--- config.mk ---
export PLATFORM = ihp-sg13g2
export DESIGN_NAME = shift_seq_unit_flat
export DESIGN_NICKNAME = d
export VERILOG_FILES = /design/src/rtl/shift_seq_unit_if.sv /design/src/rtl/shift_seq_unit.sv /design/src/flat_wrapper.sv
export SDC_FILE = /design/constraint.sdc
export NUM_CORES = 1
export LEC_CHECK = 0
export ABC_AREA = 0
export BUFFER_PORTS_ARGS = -buffer_cell sg13g2_buf_2
export CELL_PAD_IN_SITES_DETAIL_PLACEMENT = 1
export CELL_PAD_IN_SITES_GLOBAL_PLACEMENT = 1
export CORE_UTILIZATION = 40
export DETAILED_ROUTE_END_ITERATION = 10
export GPL_ROUTABILITY_DRIVEN = 0
export GPL_TIMING_DRIVEN = 0
export PLACE_DENSITY = 0.82
export SLEW_MARGIN = 15
export SYNTH_ARGS = -nofsm -noshare
export SYNTH_HDL_FRONTEND = slang
export SYNTH_SLANG_ARGS = --single-unit
--- constraint.sdc ---
create_clock -name clk -period 1.4 [get_ports clk]
set_clock_uncertainty 0.15 [all_clocks]
set_input_delay 0.21 -clock clk [delete_from_list [all_inputs] [get_ports clk]]
set_output_delay 0.21 -clock clk [all_outputs]
set_load 0.05 [all_outputs]
--- src/rtl/shift_seq_unit_if.sv ---
// rtl/shift_seq_unit_if.sv - handshake/data bundle for the sequential shifter
//
// Purpose: groups the request, operand and result signals of shift_seq_unit.
// Ports (as seen by the shifter through modport slave):
//   start          in   request, taken only when the shifter is not busy
//   mode           in   00 lsl, 01 lsr, 10 asr, 11 ror (or lsr when rotate is absent)
//   amount         in   number of single-bit steps
//   D              in   operand captured on an accepted start
//   shift_in_right in   fill bit entering the LSB on logical left
//   shift_in_left  in   fill bit entering the MSB on logical right
//   S              out  working/result register
//   bb_out         out  bit shifted out on the most recent step
//   busy           out  high while steps remain
//   done           out  one-cycle pulse when S and bb_out are final
// The master modport is the controller's view of the same signals.
interface shift_seq_unit_if #(
  parameter int WIDTH = 8,
  parameter int CNT_W = 4
);
  logic             start;
  logic [1:0]       mode;
  logic [CNT_W-1:0] amount;
  logic [WIDTH-1:0] D;
  logic             shift_in_right;
  logic             shift_in_left;
  logic [WIDTH-1:0] S;
  logic             bb_out;
  logic             busy;
  logic             done;

  modport master (
    output start, mode, amount, D, shift_in_right, shift_in_left,
    input  S, bb_out, busy, done
  );

  modport slave (
    input  start, mode, amount, D, shift_in_right, shift_in_left,
    output S, bb_out, busy, done
  );
endinterface

--- src/rtl/shift_seq_unit.sv ---
// rtl/shift_seq_unit.sv - sequential one-bit-per-clock shifter with start/busy/done
//
// Purpose: loads a WIDTH-bit operand and performs `amount` single-bit shifts,
// one per clock, in logical left, logical right, arithmetic right or rotate
// right mode.
// Optional feature macro: SHIFT_ROTATE_EN. When defined, mode 11 rotates right;
// when undefined, mode 11 behaves exactly as mode 01 (logical right).
// Ports:
//   clk    in  rising-edge clock
//   reset  in  synchronous active-high reset
//   bus    slave modport of shift_seq_unit_if (start/mode/amount/D/fills in,
//          S/bb_out/busy/done out)
// All outputs come straight from registers or state decode.
module shift_seq_unit #(
  parameter int WIDTH = 8,
  parameter int CNT_W = 4
) (
  input  logic           clk,
  input  logic           reset,
  shift_seq_unit_if.slave bus
);

  typedef enum logic [1:0] {
    IDLE  = 2'd0,
    SHIFT = 2'd1,
    DONE  = 2'd2
  } state_t;

  state_t           state_q, state_d;
  logic [WIDTH-1:0] s_q, s_d;
  logic [CNT_W-1:0] cnt_q, cnt_d;
  logic [1:0]       mode_q, mode_d;
  logic             bb_q, bb_d;

  always_ff @(posedge clk) begin
    if (reset) begin
      state_q <= IDLE;
      s_q     <= '0;
      cnt_q   <= '0;
      mode_q  <= 2'b00;
      bb_q    <= 1'b0;
    end else begin
      state_q <= state_d;
      s_q     <= s_d;
      cnt_q   <= cnt_d;
      mode_q  <= mode_d;
      bb_q    <= bb_d;
    end
  end

  always_comb begin
    state_d = state_q;
    s_d     = s_q;
    cnt_d   = cnt_q;
    mode_d  = mode_q;
    bb_d    = bb_q;

    case (state_q)
      // DONE accepts a new start exactly like IDLE so operations can run
      // back-to-back without a dead cycle.
      IDLE, DONE: begin
        if (bus.start) begin
          s_d    = bus.D;
          cnt_d  = bus.amount;
          mode_d = bus.mode;
          bb_d   = 1'b0;
          state_d = (bus.amount == '0) ? DONE : SHIFT;
        end else begin
          state_d = IDLE;
        end
      end

      SHIFT: begin
        // Fill bits are taken live on each step, mode comes from the latch.
        case (mode_q)
          2'b00: begin
            s_d  = {s_q[WIDTH-2:0], bus.shift_in_right};
            bb_d = s_q[WIDTH-1];
          end
          2'b10: begin
            s_d  = {s_q[WIDTH-1], s_q[WIDTH-1:1]};
            bb_d = s_q[0];
          end
`ifdef SHIFT_ROTATE_EN
          2'b11: begin
            s_d  = {s_q[0], s_q[WIDTH-1:1]};
            bb_d = s_q[0];
          end
`endif
          default: begin
            s_d  = {bus.shift_in_left, s_q[WIDTH-1:1]};
            bb_d = s_q[0];
          end
        endcase
        cnt_d = cnt_q - CNT_W'(1);
        if (cnt_q == CNT_W'(1)) begin
          state_d = DONE;
        end
      end

      default: begin
        state_d = IDLE;
      end
    endcase
  end

  assign bus.S      = s_q;
  assign bus.bb_out = bb_q;
  assign bus.busy   = (state_q == SHIFT);
  assign bus.done   = (state_q == DONE);

endmodule
--- src/flat_wrapper.sv ---
// flat-port wrapper written by rule: the top's interface ports become plain ports
module shift_seq_unit_flat 
#(
  parameter int WIDTH = 8,
  parameter int CNT_W = 4
)
  (clk, reset, bus_start, bus_mode, bus_amount, bus_D, bus_shift_in_right, bus_shift_in_left, bus_S, bus_bb_out, bus_busy, bus_done);
  shift_seq_unit_if #(.WIDTH(WIDTH), .CNT_W(CNT_W)) bus_i ();
  input  logic clk;
  input  logic reset;
  input wire logic [$bits(bus_i.start)-1:0] bus_start;
  input wire logic [$bits(bus_i.mode)-1:0] bus_mode;
  input wire logic [$bits(bus_i.amount)-1:0] bus_amount;
  input wire logic [$bits(bus_i.D)-1:0] bus_D;
  input wire logic [$bits(bus_i.shift_in_right)-1:0] bus_shift_in_right;
  input wire logic [$bits(bus_i.shift_in_left)-1:0] bus_shift_in_left;
  output wire logic [$bits(bus_i.S)-1:0] bus_S;
  output wire logic [$bits(bus_i.bb_out)-1:0] bus_bb_out;
  output wire logic [$bits(bus_i.busy)-1:0] bus_busy;
  output wire logic [$bits(bus_i.done)-1:0] bus_done;
  assign bus_i.start = bus_start;
  assign bus_i.mode = bus_mode;
  assign bus_i.amount = bus_amount;
  assign bus_i.D = bus_D;
  assign bus_i.shift_in_right = bus_shift_in_right;
  assign bus_i.shift_in_left = bus_shift_in_left;
  assign bus_S = bus_i.S;
  assign bus_bb_out = bus_i.bb_out;
  assign bus_busy = bus_i.busy;
  assign bus_done = bus_i.done;
  shift_seq_unit #(.WIDTH(WIDTH), .CNT_W(CNT_W)) u_core (.clk(clk), .reset(reset), .bus(bus_i));
endmodule
# After elaboration in Yosys (flattened, before gate mapping)
# Index checks and enable logic that the tools add are counted.
[classes]
addsub = 1
n_eq_ne = 7
mux = 12
reduce_logical = 8
[ops]
columns = ["cell", "n"]
rows = [
  ["8-bit one-hot mux with 2 select lines", 2],
  ["8-bit 2-to-1 mux", 1],
  ["4-bit one-hot mux with 2 select lines", 1],
  ["2-bit 2-to-1 mux", 3],
  ["2-bit equality test (second input constant)", 2],
  ["4-bit by 1-bit equality test with 1-bit output (second input constant)", 1],
  ["2-bit logical NOT", 2],
  ["4-bit logical NOT", 1],
  ["4-bit 2-to-1 mux", 1],
  ["2-bit != test (second input constant)", 2],
  ["2-bit one-hot mux with 2 select lines", 1],
  ["2-bit AND reduction", 2],
  ["4-bit by 1-bit subtractor with 4-bit output (second input constant)", 1],
  ["3-bit AND reduction", 1],
  ["2-bit by 1-bit equality test with 1-bit output (second input constant)", 1],
  ["1-bit 2-to-1 mux", 2],
  ["2-bit by 1-bit != test with 1-bit output (second input constant)", 1],
  ["1-bit one-hot mux with 2 select lines", 1],
  ["2-bit nonzero test", 1],
  ["2-bit OR reduction", 1],
]
[totals]
regBits = 17
output_inout_bits = 11
inputBits = 19

# Logic depth before layout (Yosys ltp)
# Gate-level depths: netlist of the first run.
[logic_depth]
ltp_word = 4
mapped_depth = 6
mapped_depth_nobuf = 5

# Least setup slack after synthesis of the first run
# OpenSTA, ideal clock, no wires.
[synth_path]
path_kind = "in2reg"
start = "in bus_start"
end = "reg u_core.s_q[6] (netlist: u_core.bus.S[6])"
n_path_buf = 2
setup_slack_ns = 0.418
arrival_ns = 0.708
required_time_ns = 1.126
stages = 6
cell_sequence = "nor2b_2 > buf_8 > buf_8 > mux2_1 > nor2_1 > nor3_1"
[synth_between]
elab_chain_len = 2
[synth_rtl]
columns = ["element", "line", "text"]
rows = [
  ["from (decl)", "flat_wrapper.sv:11", "input wire logic [$bits(bus_i.start)-1:0] bus_start;"],
  ["2-bit != test (no source line)", "n/a", ""],
  ["2-bit AND reduction (no source line)", "n/a", ""],
  ["to (signal assigned)", "shift_seq_unit.sv:38", "s_q <= '0;"],
  ["to (signal assigned)", "shift_seq_unit.sv:44", "s_q <= s_d;"],
  ["to (decl)", "shift_seq_unit.sv:30", "logic [WIDTH-1:0] s_q, s_d;"],
]
# No other way between the ends.
# A chain may end at the register's enable or synchronous reset.

# Worst setup path in the final report of the first run
[layout_path]
start = "reg u_core.state_q[0]"
end = "reg u_core.s_q[6] (netlist: u_core.bus.S[6])"
[layout_between]
elab_chain_len = 4
elab_cells_between_ends = 8
cone_classes = "eq/ne (3); mux (1); reduce/logical (4)"
[layout_rtl]
columns = ["element", "line", "text"]
rows = [
  ["from (decl)", "shift_seq_unit.sv:29", "state_t state_q, state_d;"],
  ["from (signal assigned)", "shift_seq_unit.sv:43", "state_q <= state_d;"],
  ["2-bit equality test or 2-bit logical NOT (tied branches)", "shift_seq_unit.sv:58", "case (state_q)"],
  ["2-bit OR reduction", "shift_seq_unit.sv:58", ""],
  ["2-bit != test (no source line) or 2-bit nonzero test (tied branches)", "n/a", ""],
  ["2-bit AND reduction (no source line)", "n/a", ""],
]
# Parallel ways exist; a longest one is shown, timed or not.

==> results of run 1 <==
-- flip-flops by register name (all words and copies together), names as in the netlist --
register and count:
u_core.cnt_q 4, u_core.mode_q 2, u_core.bus.S 8, u_core.bus.bb_out 1, u_core.state_q 2
-- critical path, stage by stage (launching register included) --
cell	delay (ps)
sg13g2_dfrbpq_1	240
sg13g2_nand2b_2	90
sg13g2_inv_2	80
sg13g2_buf_2	100
sg13g2_buf_1	180
sg13g2_nor2_1	80
sg13g2_nor3_1	140
-- final cells by class --
| cell class | count | area, um^2 |
|---|---|---|
| Clock inverter | 3 | 16.3 |
| Inverter | 3 | 18.1 |
| Clock buffer | 5 | 45.4 |
| Timing Repair Buffer | 33 | 290 |
| Multi-Input combinational cell | 80 | 876 |
| Tie cell | 17 | 123 |
| Fill cell | 309 | 2000 |
| Sequential cell | 17 | 833 |
| Buffer | 6 | 79.8 |
-- report_power, final --
group / switching (uW) / internal [uW] / total, uW
logic: 154 / 125 / 280
registers: 28.0 / 712 / 740
clock network: 123 / 77.6 / 200
-- cells by family after synthesis --
kind of cell | count (synthesis)
other | 1
AOI/OAI and AO/OA | 16
DFF | 17
muxes | 15
and+or+nand+nor | 49
buffers and inverters | 9
-- layer usage --
layer / track usage [%] / part of all wire [%] / wire [um] / vias to the layer above
Metal1: - / - / - / 480
Metal2: 14.9 / 57 / 2310 / 389
Metal3: 8.84 / 43 / 1740 / 4
Metal4: 0 / 0.91 / 37 / 0
Metal5: 0 / 0 / 0 / -
-- metrics by stage --
| stage | worst slack, ps | hold slack (ps) |
|---|---|---|
| final | 182 | 37.5 |
| after global routing | 102 | 17.9 |
| after CTS | 174 | 30.7 |
| after detailed placement | 160 | 161 |
| after global placement | 307 | 161 |
| after floorplan | 418 | 139 |
-- Yosys cell counts --
cell             number
sg13g2_nor2_1        19
sg13g2_dfrbpq_1      17
sg13g2_a21oi_1        9
sg13g2_mux2_2         8
sg13g2_nand2_1        8
sg13g2_mux2_1         7
sg13g2_nor3_1         7
sg13g2_a22oi_1        4
sg13g2_buf_1          2
sg13g2_buf_2          2
sg13g2_buf_8          2
sg13g2_inv_1          2
sg13g2_nand2b_1       2
sg13g2_nor2b_1        2
sg13g2_nor4_1         2
sg13g2_or3_1          2
sg13g2_a21oi_2        1
sg13g2_a221oi_1       1
sg13g2_and2_1         1
sg13g2_inv_2          1
sg13g2_nand2b_2       1
sg13g2_nand3_1        1
sg13g2_nand3b_1       1
sg13g2_nor2_2         1
sg13g2_nor2b_2        1
sg13g2_o21ai_1        1
sg13g2_or4_1          1
sg13g2_tiehi          1
-- worst paths after layout --
check	slack, ps	cells after the start	endpoint
min reg2reg	170	2	u_core.cnt_q[2]
max	180	6	u_core.bus.S[6]
min	40	3	u_core.mode_q[0]
max reg2reg	180	6	u_core.bus.S[6]
==> summary.md, run 1 <==
| Metric | Value |
|---|---|
| Critical path peak fanout | `8` |
| Number of antenna violations at the first check in global routing | `0` |
| Sum of net half-perimeters after detailed placement | `3.22 mm` |
| Final Util | `53.2%` |
| Area fraction in and, or, nand and nor cells after synthesis | `23.5%` |
| TritonCTS Buffers | `5` |
| Max-cap violation count | `0` |
| Xor and xnor fraction of the mapped netlist area | `0%` |
| Count of buffers added by post-CTS timing repair for setup | `0` |
| Final Max Tran Viols | `0` |
| I/O pin count | `30` |
| Power per unit of standard cell area | `535 nW/um^2` |
| Dominant combinational cell family by area after synthesis | `simple AND/OR/NAND/NOR gates` |
| Setup TNS Final | `0 ps` |
| Start-to-end type of the worst setup path | `reg -> reg` |
| RSZ-0062 raised after global routing | `false` |
| Overall power consumption | `1220 uW` |
| Crit path launch | `u_core.state_q[0]` |
| Number of levels in the clock H-tree | `2` |
| Overall fraction of global-route tracks in use | `5.72%` |
| Library cell used as clock root buffer | `sg13g2_buf_2` |
| Pins over their fanout limit | `0` |
| Proportion of synthesized chip area in sequential cells | `45.9%` |
| Netlist area before placement | `1810 um^2` |
| Standard-cell rows | `17` |
| First-pass DRT Iterations | `4` |
| Ratio of final minimum period to clock period | `87.0%` |
| Cell total after placement | `156` |
| Total inserted antenna cells | `0` |
| Violation count after the first detailed-routing iteration | `50` |
| VDD IR max | `3.73 mV` |
| Commonest non-fill, non-tap cells in the layout | `sg13g2_buf_2 (35), sg13g2_nor2_1 (19), sg13g2_dfrbpq_1 (17), sg13g2_tiehi (17), sg13g2_a21oi_1 (9)` |
| Post-detailed-route count of antenna-violating nets | `0` |
| Portion of synthesized cell area occupied by the leading cell type | `45.9%` |
| Data required time at the worst endpoint | `1290 ps` |
| Number of standard cells in the final layout excluding fillers | `164` |
| Max Buffers Root-to-Sink | `2` |
| Launch point of the worst hold path | `bus_mode[0]` |
| Path class of the lowest-slack min-delay path | `in -> reg` |
| DRC | `0` |
| Result of the run | `complete, no violations` |
| Library cell with the largest summed area after synthesis | `sg13g2_dfrbpq_1` |
| Crit. End Element | `flop` |
| Largest net degree at the start of global routing | `9` |
| Relative max-transition margin | `88.9%` |
| Initial Utilization | `42.3%` |
| CTS tree | `done` |
| Die extent in x | `102 um` |
| Post-route cell area | `2280 um^2` |
| Per-instance average area after synthesis | `17.0 um^2` |
| Post-detailed-route wirelength per cell | `24.9 um` |
| Net count reported at finish | `182` |
| Quantity of I/O buffers inserted on ports | `28` |
| YS warnings | `1` |
| TAP cells | `0` |
| Share of post-route cells with drive strength above 1 | `30.5%` |
| Most common cell after layout, fill and taps aside | `sg13g2_buf_2` |
| Share of synthesized area spent on multiplexers | `15.8%` |
| CTS Sinks | `17` |
| Cells after synthesis | `107` |
| Number of global-route vias before repair | `967` |
| Critical path launch point type | `flop` |
| Total cell area at the placement stage | `2220 um^2` |
| Biggest area contributors in the synthesized netlist | `sg13g2_dfrbpq_1 (46%), sg13g2_mux2_2 (8.8%), sg13g2_nor2_1 (7.6%)` |
| Count of distinct cell types in the synthesized netlist | `28` |
| Area growth, synth to finish | `25.8%` |
| CTS clock-pin slew for the worst setup and hold paths | `60 ps` |
| Routed vias | `873` |
| Later-pin clock latency in the skew report | `190 ps` |
| Number of storage elements in the synthesis netlist | `17` |
| Final critical path time including I/O delays and setup | `1220 ps` |
| Compound-cell area share of the yosys netlist | `8.99%` |
| Wire length of the first global-routing pass | `6.36 mm` |
| Slew at the pin with the worst max-slew slack | `279 ps` |
| Overall die area | `10,500 um^2` |
| FF-to-FF Start | `u_core.state_q[0]` |
| Core Region | `4290 um^2` |
| Final Setup Violations | `0` |
| Fmax | `821 MHz` |
| Wire length after detailed routing | `4.08 mm` |
| Total overflow reported by the global router | `0` |
| Number of instances resized during post-cts repair | `0` |
| Worst Path Arrival | `1110 ps` |
| Leakage component of the power | `0.120 uW` |
| Hold-fix buffers, CTS | `0` |
| Height of the die | `102 um` |
| Final Hold Vio Count | `0` |
| Routed vias/inst | `5.32` |
No activity file was read; power rests on OpenSTA's default activity.
==> run 2: changes to the inputs <==
CORE_UTILIZATION = 35   (was 40)
PLACE_DENSITY = 0.74   (was 0.82)
==> run 2 against run 1 <==
Sequential power increased by 0.5%. Largest power group unchanged. Count of clock-buffer cells in the layout is the same. Final cell count did not move. Sequential cell count is the same.
==> summary.md, run 2 (synthesized netlist as in run 1, its figures left out) <==
| Metric | Value |
|---|---|
| Pins over their fanout limit | `0` |
| Final Max Tran Viols | `0` |
| Worst Reg2Reg Path Length in Cells | `5` |
| RSZ-0062 raised after global routing | `false` |
| Overall fraction of global-route tracks in use | `5.28%` |
| Critical path launch point type | `flop` |
| Quantity of I/O buffers inserted on ports | `28` |
| Largest net degree at the start of global routing | `9` |
| I/O pin count | `30` |
| Fill cells | `361` |
| Count of buffers added by post-CTS timing repair for setup | `0` |
| Post-detailed-route wirelength per cell | `24.3 um` |
| Initial Utilization | `37.3%` |
| Length of routed Metal3 wiring | `1.72 mm` |
| Library cell used as clock root buffer | `sg13g2_buf_4` |
| Total overflow reported by the global router | `0` |
| Leakage component of the power | `0.153 uW` |
| Max-cap violation count | `0` |
| Relative max-transition margin | `90.0%` |
| Worst Path Arrival | `890 ps` |
| Later-pin clock latency in the skew report | `190 ps` |
| Number of levels in the clock H-tree | `2` |
| Final Hold Vio Count | `0` |
| Sequential Area | `833 um^2` |
| FF-to-FF Start | `u_core.mode_q[0]` |
| CTS clock-pin slew for the worst setup and hold paths | `40 ps` |
| Cell depth of the worst hold path | `3` |
| Area growth, synth to finish | `28.5%` |
| Fmax | `799 MHz` |
| Final Setup Violations | `0` |
| Standard-cell rows | `18` |
| VDD IR max | `3.06 mV` |
| Setup TNS Final | `0 ps` |
| Die extent in x | `107 um` |
| Crit. End Element | `output pin` |
| CTS Sinks | `17` |
| Overall die area | `11,400 um^2` |
| Ratio of final minimum period to clock period | `89.4%` |
| Number of global-route vias before repair | `941` |
| Total inserted antenna cells | `0` |
| Metal2 wire length | `2.26 mm` |
| Max Buffers Root-to-Sink | `2` |
| First-pass DRT Iterations | `4` |
| Core Region | `4870 um^2` |
| Critical path peak fanout | `8` |
| Cell total after placement | `156` |
| Number of antenna violations at the first check in global routing | `0` |
| Violation count after the first detailed-routing iteration | `42` |
| Wire length after detailed routing | `3.98 mm` |
| Share of post-route cells with drive strength above 1 | `31.1%` |
| Start-to-end type of the worst setup path | `reg -> out` |
| Post-detailed-route count of antenna-violating nets | `0` |
| Max FFs per register | `8` |
| Number of standard cells in the final layout excluding fillers | `164` |
| Data required time at the worst endpoint | `1040 ps` |
| Worst flop-to-flop path endpoint | `u_core.bus.S[7]` |
| Launch point of the worst hold path | `bus_mode[0]` |
| DRC | `0` |
| TAP cells | `0` |
| Hold Crit Endpoint | `u_core.mode_q[0]` |
| CTS tree | `done` |
| Routed vias/inst | `5.16` |
| Most common cell after layout, fill and taps aside | `sg13g2_buf_2` |
| Sum of net half-perimeters after detailed placement | `3.19 mm` |
| Result of the run | `complete, no violations` |
| Routed vias | `847` |
| Slew at the pin with the worst max-slew slack | `252 ps` |
| Commonest non-fill, non-tap cells in the layout | `sg13g2_buf_2 (29), sg13g2_nor2_1 (19), sg13g2_dfrbpq_1 (17), sg13g2_tiehi (17), sg13g2_a21oi_1 (9)` |
| DR WL Metal4 | `0 um` |
| Hold-fix buffers, CTS | `0` |
| Power per unit of standard cell area | `552 nW/um^2` |
| Minimum setup slack among reg-to-reg paths | `220 ps` |
| Height of the die | `107 um` |
| Net count reported at finish | `182` |
| Final critical path time including I/O delays and setup | `1250 ps` |
| Worst-case hold slack | `41.7 ps` |
| Path class of the lowest-slack min-delay path | `in -> reg` |
| Combined area of the multi-input logic cells | `876 um^2` |
| TritonCTS Buffers | `5` |
| Wire length of the first global-routing pass | `6.27 mm` |
[run 2: cell types whose count changed in the layout (fill, tap and decap cells not counted)]
cell | before | now
sg13g2_buf_1 | 7 | 6
sg13g2_buf_2 | 35 | 29
sg13g2_buf_4 | 0 | 6
sg13g2_buf_8 | 2 | 3
[run 2: cell type report]
cell class / instances / share of cell area [%]
clock buffer: 5 / 3.11
multi-input combinational: 80 / 37.6
timing repair buffer: 33 / 13.4
sequential: 17 / 35.7
tie: 17 / 5.29
inverter: 3 / 0.778
buffer: 6 / 3.42
clock inverter: 3 / 0.700
[run 2: where the power goes]
group	switching (uW)	total, uW	internal (uW)
clock network	124	261	138
registers	28.5	744	716
logic	151	282	131
total	303	1290	984
[run 2: routing by layer]
metal,part of all wire (%),global-route usage [%]
Metal3,43,8.02
Metal4,0,0
Metal5,0,0
Metal2,57,13.8
[run 2: per-stage QoR]
| stage | utilization (%) | area, um^2 | worst slack (ps) | power (uW) |
|---|---|---|---|---|
| floorplan | - | 1930 | 418 | 944 |
| global placement | 44.9 | 2180 | 301 | 1010 |
| detailed placement | 45.6 | 2220 | 167 | 1030 |
| CTS | 47.6 | 2320 | 59.2 | 1290 |
| global route | 47.9 | 2330 | 39.5 | 1350 |
| finish | 47.9 | 2330 | 148 | 1290 |
[run 2: how the worst max path moves through the flow]
stage,startpoint,end
3_3_place_gp,bus_start,u_core.bus.S[6]
3_5_place_dp,bus_start,u_core.bus.bb_out
4_1_cts,u_core.state_q[0],bus_busy
6_report,u_core.state_q[0],bus_busy
2_1_floorplan,bus_start,u_core.bus.S[6]
5_1_grt,u_core.state_q[0],bus_busy
[run 2: critical path: stages (launching register included)]
cell,delay [ps]
sg13g2_dfrbpq_1,220
sg13g2_nand2b_2,80
sg13g2_inv_2,70
sg13g2_buf_2,110
sg13g2_buf_4,130
sg13g2_buf_8,100
[run 2: what timing repair did]
item	CTS	global route
pin swaps	0	0
endpoints found under the setup margin	1	1
resized for setup	2	2
